`src/rtl/fetch_redirect_ctrl_pkg.sv`:
```
// Shared definitions for the fetch PC controller: widths, reset PC, NOP, FSM states.
package fetch_redirect_ctrl_pkg;

  localparam int unsigned XLEN_DEFAULT     = 32;
  localparam logic [31:0] RESET_PC_DEFAULT = 32'h0000_0000;
  localparam logic [31:0] NOP_INSTR        = 32'h0000_0013;

  typedef enum logic [1:0] {
    ST_IDLE    = 2'd0,
    ST_FETCH   = 2'd1,
    ST_DISCARD = 2'd2,
    ST_HOLD    = 2'd3
  } fetch_state_e;

endpackage

```
`src/rtl/fetch_pc_reg.sv`:
```
// Architectural fetch PC: increment/redirect mux plus target alignment check.
// MISALIGN_TRAP_EN keeps misaligned targets and flags them; otherwise targets are aligned down.
module fetch_pc_reg
  import fetch_redirect_ctrl_pkg::*;
#(
  parameter int unsigned      XLEN     = XLEN_DEFAULT,
  parameter logic [XLEN-1:0]  RESET_PC = XLEN'(RESET_PC_DEFAULT)
) (
  input  logic            clk,
  input  logic            rst_n,
  input  logic            redirect_i,
  input  logic [XLEN-1:0] target_i,
  input  logic            incr_i,
  output logic [XLEN-1:0] pc_o,
  output logic            misalign_o
);

  logic [XLEN-1:0] pc_q;
  logic [XLEN-1:0] pc_d;
  logic [XLEN-1:0] target_eff;

  always_comb begin
`ifdef MISALIGN_TRAP_EN
    misalign_o = |target_i[1:0];
    target_eff = target_i;
`else
    misalign_o = 1'b0;
    target_eff = target_i & ~XLEN'(3);
`endif
    pc_d = pc_q;
    if (redirect_i) begin
      pc_d = target_eff;
    end else if (incr_i) begin
      pc_d = pc_q + XLEN'(4);
    end
  end

  always_ff @(posedge clk or negedge rst_n) begin
    if (!rst_n) begin
      pc_q <= RESET_PC;
    end else begin
      pc_q <= pc_d;
    end
  end

  assign pc_o = pc_q;

endmodule

```
`src/rtl/fetch_redirect_ctrl.sv`:
```
// Fetch-side PC controller: one-outstanding imem fetch, IF/ID delivery, redirect flush.
// Optional MISALIGN_TRAP_EN raises trap_o on misaligned redirect targets.
module fetch_redirect_ctrl
  import fetch_redirect_ctrl_pkg::*;
#(
  parameter int unsigned      XLEN     = XLEN_DEFAULT,
  parameter logic [XLEN-1:0]  RESET_PC = XLEN'(RESET_PC_DEFAULT)
) (
  input  logic            clk,
  input  logic            rst_n,
  input  logic            stall_i,
  input  logic            ex_redirect_i,
  input  logic [XLEN-1:0] ex_target_i,
  output logic            imem_req_o,
  output logic [XLEN-1:0] imem_addr_o,
  input  logic            imem_ack_i,
  input  logic [31:0]     imem_rdata_i,
  output logic            if_valid_o,
  output logic [31:0]     if_instr_o,
  output logic [XLEN-1:0] if_pc_o,
  output logic            flush_o,
  output logic            trap_o
);

  fetch_state_e    state_q, state_d;
  logic            if_valid_q, if_valid_d;
  logic [31:0]     if_instr_q, if_instr_d;
  logic [XLEN-1:0] if_pc_q, if_pc_d;
  logic            flush_q, flush_d;
  logic            trap_q, trap_d;
  logic            park_q, park_d;
  logic            pc_incr;
  logic            misalign;
  logic [XLEN-1:0] pc;

  fetch_pc_reg #(
    .XLEN     (XLEN),
    .RESET_PC (RESET_PC)
  ) u_pc_reg (
    .clk        (clk),
    .rst_n      (rst_n),
    .redirect_i (ex_redirect_i),
    .target_i   (ex_target_i),
    .incr_i     (pc_incr),
    .pc_o       (pc),
    .misalign_o (misalign)
  );

  always_comb begin
    state_d    = state_q;
    if_valid_d = if_valid_q;
    if_instr_d = if_instr_q;
    if_pc_d    = if_pc_q;
    flush_d    = 1'b0;
    trap_d     = 1'b0;
    park_d     = park_q;
    pc_incr    = 1'b0;

    case (state_q)
      ST_IDLE: begin
        state_d = ST_FETCH;
      end
      ST_FETCH: begin
        if_valid_d = 1'b0;
        if (imem_ack_i) begin
          if_valid_d = 1'b1;
          if_instr_d = imem_rdata_i;
          if_pc_d    = pc;
          pc_incr    = 1'b1;
          if (stall_i) begin
            state_d = ST_HOLD;
          end
        end
      end
      ST_DISCARD: begin
        if (imem_ack_i) begin
          state_d = park_q ? ST_HOLD : ST_FETCH;
        end
      end
      ST_HOLD: begin
        if (!stall_i && !park_q) begin
          state_d    = ST_FETCH;
          if_valid_d = 1'b0;
        end
      end
      default: begin
        state_d = ST_IDLE;
      end
    endcase

    // Redirect overrides everything above; an ack in this same cycle is dropped,
    // while an unacked outstanding request must drain through DISCARD first.
    if (ex_redirect_i) begin
      flush_d    = 1'b1;
      trap_d     = misalign;
      park_d     = misalign;
      pc_incr    = 1'b0;
      if_valid_d = 1'b0;
      if_instr_d = if_instr_q;
      if_pc_d    = if_pc_q;
      if (((state_q == ST_FETCH) || (state_q == ST_DISCARD)) && !imem_ack_i) begin
        state_d = ST_DISCARD;
      end else begin
        state_d = misalign ? ST_HOLD : ST_FETCH;
      end
    end
  end

  always_ff @(posedge clk or negedge rst_n) begin
    if (!rst_n) begin
      state_q    <= ST_IDLE;
      if_valid_q <= 1'b0;
      if_instr_q <= NOP_INSTR;
      if_pc_q    <= '0;
      flush_q    <= 1'b0;
      trap_q     <= 1'b0;
      park_q     <= 1'b0;
    end else begin
      state_q    <= state_d;
      if_valid_q <= if_valid_d;
      if_instr_q <= if_instr_d;
      if_pc_q    <= if_pc_d;
      flush_q    <= flush_d;
      trap_q     <= trap_d;
      park_q     <= park_d;
    end
  end

  assign imem_req_o  = (state_q == ST_FETCH);
  assign imem_addr_o = pc;
  assign if_valid_o  = if_valid_q;
  assign if_instr_o  = if_instr_q;
  assign if_pc_o     = if_pc_q;
  assign flush_o     = flush_q;
  assign trap_o      = trap_q;

endmodule

```
`config.mk`:
```
export PLATFORM = asap7
export DESIGN_NAME = fetch_redirect_ctrl
export DESIGN_NICKNAME = d
export VERILOG_FILES = /design/src/rtl/fetch_redirect_ctrl_pkg.sv /design/src/rtl/fetch_pc_reg.sv /design/src/rtl/fetch_redirect_ctrl.sv
export SDC_FILE = /design/constraint.sdc
export NUM_CORES = 1
export LEC_CHECK = 0
export ABC_AREA = 1
export BUFFER_PORTS_ARGS = -buffer_cell BUFx2_ASAP7_75t_R
export CAP_MARGIN = 25
export CELL_PAD_IN_SITES_DETAIL_PLACEMENT = 0
export CELL_PAD_IN_SITES_GLOBAL_PLACEMENT = 2
export CORE_MARGIN = 1.5
export CORE_UTILIZATION = 30
export CORNER = TC
export DETAILED_ROUTE_END_ITERATION = 16
export GPL_TIMING_DRIVEN = 0
export PLACE_DENSITY_LB_ADDON = 0.1
export SLEW_MARGIN = 20
export SYNTH_ARGS = -nofsm -noshare
export SYNTH_HDL_FRONTEND = slang
export SYNTH_SLANG_ARGS = --single-unit
```
`constraint.sdc`:
```
# times in ps, capacitances in fF
create_clock -name clk -period 355 [get_ports clk]
set_input_delay 17.75 -clock clk [delete_from_list [all_inputs] [get_ports clk]]
set_output_delay 17.75 -clock clk [all_outputs]
set_load 3 [all_outputs]
```
==> impl_metrics.env, run 1 <==
export IMPL_status="complete, no violations"
export IMPL_wl_per_cell_um=2.03
export IMPL_cp_num_buf_inv=3
export IMPL_cts_resized_gates=0
export IMPL_htreeDepth=3
export IMPL_ys_seq_area_frac=0.456
export IMPL_yosys_warnings=1
export IMPL_arrival_ps=276
export IMPL_dr_wl_m4_um=151
export IMPL_start_util=0.308
export IMPL_yosys_most_used_dff="DFFASRHQNx1"
export IMPL_max_stage_delay_ps=74
export IMPL_die_width_um=19.3
export IMPL_slew_viol_final=0
export IMPL_p_sw_mw=0.612
export IMPL_drive_above_1_share=0.379
export IMPL_cp_required_ps=337
export IMPL_grt_overflow_total=0
export IMPL_first_pass_iters=3
export IMPL_coreArea_um2=259
export IMPL_die_y_um=19.3
export IMPL_clkTransAtPathRegs_ps=29
export IMPL_final_setup_worst_slack_ps=61.0
export IMPL_synth_area_um2=79.9
export IMPL_seqPwrFrac=0.366
export IMPL_ant_nets=0
export IMPL_clk_path_buf_depth=2
export IMPL_crit_top_cell="BUFx2"
export IMPL_n_antenna_cell=0
export IMPL_final_setup_viol_count=0
export IMPL_drc=0
export IMPL_fmax_mhz=3400
export IMPL_relSlewSlack=0.730
export IMPL_p_comb_frac=0.507
export IMPL_period_needed_ps=294
export IMPL_cp_top_family="buffers and inverters"
export IMPL_startpoint_type="register"
export IMPL_rsz0062_at_grt="no"
export IMPL_cts_tree="done"
export IMPL_wl_m3_um=1090
export IMPL_num_rows=59
export IMPL_synth_top_area_frac=0.456
export IMPL_hp_class="in -> async"
export IMPL_areaGrowthSynthToFinish_pct=39.2
export IMPL_top_layer_used="M5"
export IMPL_critPathKind="reg -> out"
export IMPL_maxCapViolations=0
export IMPL_hold_violations=0
export IMPL_place_gp_congestion=0.524
export IMPL_ys_types=28
export IMPL_syn_avg_cell_area_um2=0.133
export IMPL_fin_skew_ps=5.66
export IMPL_grt_pass1_wl_um=3450
export IMPL_io_buffers=161
export IMPL_synthTopCellsByCount="104 x INVx1, 96 x DFFASRHQNx1, 96 x NOR2x1"
export IMPL_drt_vias_per_instance=5.90
export IMPL_track_usage=0.0738
export IMPL_crit_path_end_kind="primary output"
export IMPL_yosysMostFrequentCell="INVx1"
export IMPL_intPower_mw=0.836
export IMPL_dr_total_vias=6648
export IMPL_clk_latency_ps=68
export IMPL_p_leak_nw=73.5
export IMPL_ys_async_sr_fraction=1.00
export IMPL_wirelength_um=2280
export IMPL_p_per_area_mw_per_mm2=13000
export IMPL_cts_root_buf="BUFx4"
export IMPL_synthCells=602
export IMPL_ios=169
export IMPL_fin_crit_sh=0.828
export IMPL_swShare=0.423
export IMPL_die_area_um2=373
export IMPL_grt_start_max_net_pins=41
export IMPL_cts_sinks=96
export IMPL_fin_nets=1072
export IMPL_path_max_fanout=10
export IMPL_cts_buffers=9
export IMPL_hpwl_um=1710
export IMPL_wl_m2_um=941
export IMPL_path_cells="INVx1, NOR2x2, BUFx2, BUFx2"
export IMPL_first_iter_violations=97
export IMPL_final_setup_tns_ps=0
export IMPL_dp_slack_ps=65.1
export IMPL_clkPwrFrac=0.126
export IMPL_yosys_register_bits=96
export IMPL_synth_largest_area_cell="DFFASRHQNx1"
export IMPL_max_slew_worst_pin_slew_ps=86.6
export IMPL_synth_area_top_cells="DFFASRHQNx1 46%, NOR2x1 11%, AO21x1 9.3%, INVx1 5.7%, NAND2x1 5.4%"
export IMPL_ir_drop_v=0.00591
export IMPL_first_global_vias=6522
export IMPL_crit_slowest_cell="DFFASRHQNx1"
power by group through the flow:
stage / Sequential, mW / Clock, mW / Combinational [mW]
4_1_cts: 0.532 / 0.190 / 0.745
5_1_grt: 0.537 / 0.199 / 0.776
3_5_place_dp: 0.542 / 0 / 0.714
2_1_floorplan: 0.533 / 0 / 0.496
3_3_place_gp: 0.542 / 0 / 0.709
6_report: 0.531 / 0.183 / 0.734
cell usage in the layout (no fill, tap or decap), types with 3 or more instances in the layout:
master	synthesis	final
AOI21x1	12	12
AOI22x1	9	9
BUFx2	18	308
AO21x1	85	85
BUFx3	9	9
AND3x1	32	32
NOR2x1	96	96
AND2x2	19	19
INVx2	3	3
TIEHIx1	1	96
NOR2x2	5	5
BUFx4	0	10
XOR2x2	11	11
OAI21x1	22	22
DFFASRHQNx1	96	96
NAND3x1	5	5
NAND2x2	5	5
TIELOx1	1	5
INVx1	104	104
NAND2x1	49	49
AO22x1	8	8
kinds of logic after synthesis:
kind of cell    share of synthesized area
other cells                       0.00110
compound gates                      0.177
simple gates                        0.249
flops                               0.456
buf+inv                            0.0902
xor+xnor                           0.0265
worst reg2reg max path, stage delays in order (launching register included):
cell and delay [ps]:
DFFASRHQNx1 74, INVx1 29, NOR2x2 32, AOI21x1 24
BUFx3 32, BUFx4f 35, AOI22x1 19, BUFx2 24
OAI21x1 7
area by class of cell:
cell class / instances / area, µm²
repair buffers: 291 / 22.0
clock inverters: 4 / 0.335
tie cells: 101 / 4.42
fillers: 1500 / 148
clock buffers: 12 / 1.27
plain buffers: 30 / 2.48
flip-flops and latches: 96 / 36.4
inverters: 107 / 4.72
well taps: 118 / 3.44
multi-input cells: 367 / 36.2
worst paths after layout:
check | start | end | slack, ps | depth (start not counted)
hold / removal | rst_n | if_instr_o[10] | 6 | 4
setup / recovery | state_q[1] | imem_req_o | 61 | 4
hold reg to reg | if_pc_o[16] | if_pc_o[16] | 68 | 2
setup reg to reg | state_q[1] | u_pc_reg.pc_o[14] | 62 | 8
min in group clk | ex_target_i[20] | u_pc_reg.pc_o[20] | 7 | 5
max in group asynchronous | rst_n | if_instr_o[4] | 290 | 4
sequential cells by signal, indices dropped and copies added (netlist names):
| signal | count |
|---|---|
| u_pc_reg.pc_o | 30 |
| if_instr_o | 32 |
| state_q | 2 |
| flush_o | 1 |
| if_valid_o | 1 |
| if_pc_o | 30 |
per-stage QoR:
step                hold WS (ps)   util  power [mW]  std cells  instance area, µm²
finish                      5.51  0.430        1.45       1126                 111
global route                1.41  0.430        1.51       1126                 111
CTS                        0.455  0.429        1.47       1125                 111
detailed placement          29.5  0.387        1.26        982                 100
global placement            31.9  0.384        1.25        980                99.4
floorplan                  -8.92      -        1.03        701                84.2
metal layers:
metal  vias to the layer above  global-route usage
M4                          94              0.0202
M3                         314               0.151
M2                        3671               0.167
M7                           -                   0
M5                           0              0.0208
M6                           0                   0
M1                        2569                   -
timing repair:
action | CTS | global route
setup endpoints to repair | 0 | 0
hold buffers | 127 | 1
endpoints found under the hold margin | 110 | 1
setup buffers | 0 | 0
Power figures use the tool's default switching activity.
==> inputs of run 2 (changes only) <==
- clock period: 355 -> 275 ps (I/O delays scaled with it)
==> impl_metrics.env, run 2 (synthesis gave the netlist of run 1 again) <==
export IMPL_path_max_fanout=10
export IMPL_clk_latency_ps=68
export IMPL_coreArea_um2=259
export IMPL_holdPathStages=4
export IMPL_largest_register_ffs=32
export IMPL_die_area_um2=373
export IMPL_crit_path_end_kind="register"
export IMPL_maxCapViolations=0
export IMPL_power_mw=1.89
export IMPL_fill_cells=1499
export IMPL_ff2ff_path_depth=7
export IMPL_arrival_ps=314
export IMPL_p_per_area_mw_per_mm2=16800
export IMPL_grt_overflow_total=0
export IMPL_htreeDepth=3
export IMPL_wirelength_um=2290
export IMPL_drt_vias_per_instance=5.88
export IMPL_ios=169
export IMPL_cp_startpoint="state_q[1]"
export IMPL_hpwl_um=1710
export IMPL_ir_drop_v=0.00774
export IMPL_worst_r2r_endpoint="u_pc_reg.pc_o[21]"
export IMPL_cp_required_ps=322
export IMPL_cts_sinks=96
export IMPL_start_util=0.308
export IMPL_final_setup_viol_count=0
export IMPL_rsz0062_at_grt="no"
export IMPL_first_iter_violations=76
export IMPL_critPathKind="reg -> reg"
export IMPL_track_usage=0.0741
export IMPL_ant_nets=0
export IMPL_hold_violations=0
export IMPL_min_to="flush_o"
export IMPL_areaGrowthSynthToFinish_pct=40.7
export IMPL_fin_skew_ps=5.74
export IMPL_p_leak_nw=74.9
export IMPL_fin_crit_sh=0.970
export IMPL_io_buffers=161
export IMPL_dr_total_vias=6702
export IMPL_place_gp_congestion=0.524
export IMPL_grt_pass1_wl_um=3470
export IMPL_timing_rr_start="state_q[1]"
export IMPL_drc=0
export IMPL_post_route_util=0.434
export IMPL_cts_tree="done"
export IMPL_wl_per_cell_um=2.01
export IMPL_fmax_mhz=3750
export IMPL_clk_path_buf_depth=2
export IMPL_grt_start_max_net_pins=41
export IMPL_die_y_um=19.3
export IMPL_drive_above_1_share=0.389
export IMPL_ff2ff_setup_slack_ps=8
export IMPL_layout_commonest_cell="BUFx2"
export IMPL_num_rows=59
export IMPL_fin_nets=1085
export IMPL_die_width_um=19.3
export IMPL_status="complete, no violations"
export IMPL_first_pass_iters=3
export IMPL_period_needed_ps=267
export IMPL_first_global_vias=6538
export IMPL_cts_root_buf="BUFx4"
export IMPL_mostFrequentLayoutCells="312 x BUFx2, 104 x INVx1, 96 x DFFASRHQNx1, 96 x TIEHIx1, 95 x NOR2x1"
export IMPL_n_antenna_cell=0
export IMPL_relSlewSlack=0.730
export IMPL_clkTransAtPathRegs_ps=29
export IMPL_hp_class="in -> reg"
export IMPL_final_setup_worst_slack_ps=8.25
export IMPL_slew_viol_final=0
export IMPL_cts_buffers=9
export IMPL_max_slew_worst_pin_slew_ps=86.5
export IMPL_startpoint_type="register"
export IMPL_hold_ws_ps=6.69
export IMPL_worstHoldStart="ex_redirect_i"
export IMPL_dp_slack_ps=-14.9
export IMPL_final_setup_tns_ps=0
==> run 2: cell types whose count changed in the layout (fill, tap and decap cells not counted), sizes merged <==
cell	before	now
BUF	333	346
==> run 2: final cells by class <==
| class | count | area, µm² | share of cell area |
|---|---|---|---|
| timing repair buffer | 304 | 23.0 | 0.205 |
| tie | 101 | 4.42 | 0.0393 |
| buffer | 30 | 2.49 | 0.0222 |
| clock buffer | 12 | 1.27 | 0.0113 |
| inverter | 107 | 4.72 | 0.0420 |
| sequential | 96 | 36.4 | 0.324 |
| tap | 118 | 3.44 | 0.0306 |
| multi-input combinational | 367 | 36.3 | 0.323 |
| clock inverter | 4 | 0.335 | 0.00298 |
==> run 2: repair_timing <==
item / 4_1_cts / 5_1_grt
gates resized for setup: 1 / 2
hold buffers: 132 / 1
setup endpoints to repair: 38 / 4
pin swaps: 1 / 2
setup buffers: 6 / 2
hold endpoints to repair: 155 / 1
gates cloned: 0 / 0
==> run 2: critical path: stages (launching register included) <==
cell and delay (ps):
DFFASRHQNx1 67, INVx1 26, NOR2x2 26, AOI21x1 20, BUFx3 31, BUFx4f 33, AOI22x1 17, NAND3x1 22
==> run 2: worst max-delay path by stage <==
| stage | endpoint | cells past startpoint | slack (ps) |
|---|---|---|---|
| final | u_pc_reg.pc_o[21] | 7 | 8 |
| after global routing | u_pc_reg.pc_o[20] | 7 | 0.6 |
| after CTS | u_pc_reg.pc_o[17] | 6 | 4 |
| after detailed placement | u_pc_reg.pc_o[17] | 6 | -15 |
| after global placement | u_pc_reg.pc_o[17] | 6 | -17 |
| after floorplan | u_pc_reg.pc_o[17] | 6 | 16 |
==> run 2: power by group <==
| part | leakage (nW) | internal, mW | switching [mW] |
|---|---|---|---|
| clock network | 1.90 | 0.0887 | 0.148 |
| registers | 16.3 | 0.597 | 0.0828 |
| logic | 56.8 | 0.409 | 0.564 |
==> run 2: metal layers <==
| layer | wire (µm) | GRT usage | vias to the layer above |
|---|---|---|---|
| M1 | - | - | 2595 |
| M2 | 950 | 0.168 | 3709 |
| M3 | 1090 | 0.152 | 304 |
| M4 | 146 | 0.0201 | 94 |
| M5 | 99 | 0.0199 | 0 |
| M6 | 0 | 0 | 0 |
| M7 | 0 | 0 | - |
==> run 2: metrics by stage <==
step                      cells  area [µm²]
after CTS                  1136         112
final                      1139         112
after detailed placement    982         100
after global placement      980        99.4
after floorplan             701        84.2
after global routing       1139         112
==> inputs of run 3 (changes only) <==
- clock period: 275 -> 260 ps (I/O delays scaled with it)
==> impl_metrics.env, run 3 (synthesis gave the netlist of run 1 again) <==
export IMPL_status="complete, no violations"
export IMPL_clk_latency_ps=68
export IMPL_coreArea_um2=259
export IMPL_io_buffers=161
export IMPL_clk_path_buf_depth=2
export IMPL_max_stage_delay_ps=71
export IMPL_fin_nets=1095
export IMPL_fin_skew_ps=5.54
export IMPL_critPathKind="reg -> reg"
export IMPL_cts_buffers=9
export IMPL_largest_register_ffs=32
export IMPL_wl_m2_um=946
export IMPL_start_util=0.308
export IMPL_final_setup_viol_count=0
export IMPL_mostFrequentLayoutCells="312 x BUFx2, 103 x INVx1, 96 x DFFASRHQNx1, 96 x TIEHIx1, 95 x NOR2x1"
export IMPL_cp_num_buf_inv=3
export IMPL_layout_commonest_cell="BUFx2"
export IMPL_fmax_mhz=3910
export IMPL_crit_slowest_cell="DFFASRHQNx1"
export IMPL_hold_violations=0
export IMPL_clkTransAtPathRegs_ps=30
export IMPL_die_width_um=19.3
export IMPL_ir_drop_v=0.00860
export IMPL_intPower_mw=1.17
export IMPL_ios=169
export IMPL_cp_startpoint="state_q[1]"
export IMPL_path_cells="INVx2, NOR2x2, NAND2x2, BUFx6f, NOR2x1, OAI21x1, OA21x2, BUFx2"
export IMPL_first_pass_iters=3
export IMPL_wl_per_cell_um=2.00
export IMPL_arrival_ps=308
export IMPL_slew_viol_final=0
export IMPL_num_rows=59
export IMPL_dr_total_vias=6708
export IMPL_max_slew_worst_pin_slew_ps=84.9
export IMPL_htreeDepth=3
export IMPL_areaGrowthSynthToFinish_pct=42.1
export IMPL_cts_tree="done"
export IMPL_swShare=0.419
export IMPL_fin_crit_sh=0.983
export IMPL_power_mw=2.02
export IMPL_cts_sinks=96
export IMPL_seqPwrFrac=0.355
export IMPL_p_comb_frac=0.521
export IMPL_cts_root_buf="BUFx4"
export IMPL_hp_class="in -> reg"
export IMPL_final_setup_worst_slack_ps=4.35
export IMPL_startpoint_type="register"
export IMPL_relSlewSlack=0.735
export IMPL_p_per_area_mw_per_mm2=17800
export IMPL_dr_wl_m4_um=151
export IMPL_crit_path_end_kind="register"
export IMPL_post_route_util=0.438
export IMPL_ff2ff_setup_slack_ps=4
export IMPL_n_antenna_cell=0
export IMPL_rsz0062_at_grt="yes"
export IMPL_place_gp_congestion=0.524
export IMPL_track_usage=0.0743
export IMPL_timing_rr_start="state_q[1]"
export IMPL_ant_nets=0
export IMPL_placedInstanceArea_um2=100
export IMPL_first_iter_violations=86
export IMPL_p_leak_nw=76.6
export IMPL_p_sw_mw=0.844
export IMPL_first_global_vias=6574
export IMPL_die_area_um2=373
export IMPL_path_max_fanout=9
export IMPL_wl_m3_um=1100
export IMPL_period_needed_ps=256
export IMPL_grt_pass1_wl_um=3480
export IMPL_drt_vias_per_instance=5.84
export IMPL_fin_area_um2=113
export IMPL_grt_overflow_total=0
export IMPL_cp_top_family="flip-flops"
export IMPL_worstHoldStart="imem_rdata_i[27]"
export IMPL_maxCapViolations=0
export IMPL_cp_required_ps=312
export IMPL_wirelength_um=2300
export IMPL_clkPwrFrac=0.124
export IMPL_drive_above_1_share=0.397
export IMPL_dp_slack_ps=-29.9
export IMPL_die_y_um=19.3
export IMPL_drc=0
export IMPL_hpwl_um=1710
export IMPL_grt_start_max_net_pins=41
## run 3: area by class of cell
| cell class | count | area, µm² |
|---|---|---|
| multi-input combinational | 367 | 36.4 |
| clock buffer | 12 | 1.27 |
| fill | 1501 | 145 |
| clock inverter | 4 | 0.335 |
| inverter | 107 | 4.74 |
| timing repair buffer | 314 | 23.9 |
| tap | 118 | 3.44 |
| sequential | 96 | 36.4 |
| buffer | 30 | 2.62 |
| tie | 101 | 4.42 |
## run 3: metrics by stage
step,instances,hold WS (ps),TNS (ps)
after floorplan,701,-13.7,0
after global placement,980,27.1,-743
after detailed placement,982,24.7,-892
after CTS,1140,0.0545,0
after global routing,1149,0.255,-10.4
final,1149,6.92,0
## run 3: timing repair
action,4_1_cts,5_1_grt
endpoints found under the setup margin,86,24
resized for setup,4,6
hold endpoints to repair,159,1
hold buffers,133,1
pin swaps,2,4
setup buffers,9,8
## run 3: power by group through the flow
| stage | clock network, mW | logic [mW] | registers [mW] |
|---|---|---|---|
| 2_1_floorplan | 0 | 0.678 | 0.727 |
| 3_3_place_gp | 0 | 0.968 | 0.740 |
| 3_5_place_dp | 0 | 0.976 | 0.740 |
| 4_1_cts | 0.259 | 1.04 | 0.720 |
| 5_1_grt | 0.271 | 1.11 | 0.725 |
| 6_report | 0.250 | 1.05 | 0.716 |
## run 3: worst min-delay path, delay by kind of cell
family	cells	cell delay [ps]
compound gates	1	17
buf+inv	3	48
simple gates	1	14
## run 3: final timing paths
check,end,cells after the start
setup / recovery,u_pc_reg.pc_o[2],8
min in group asynchronous,if_instr_o[10],5
hold / removal,if_instr_o[27],5
hold reg to reg,if_pc_o[16],2
setup reg to reg,u_pc_reg.pc_o[2],8
max in group asynchronous,if_instr_o[4],5
## run 3: routing by layer
layer	part of all wire	track usage	vias to the layer above
M7	0	0	-
M1	-	-	2615
M6	0	0	0
M2	0.41	0.168	3689
M3	0.48	0.152	310
M4	0.066	0.0201	94
M5	0.044	0.0208	0
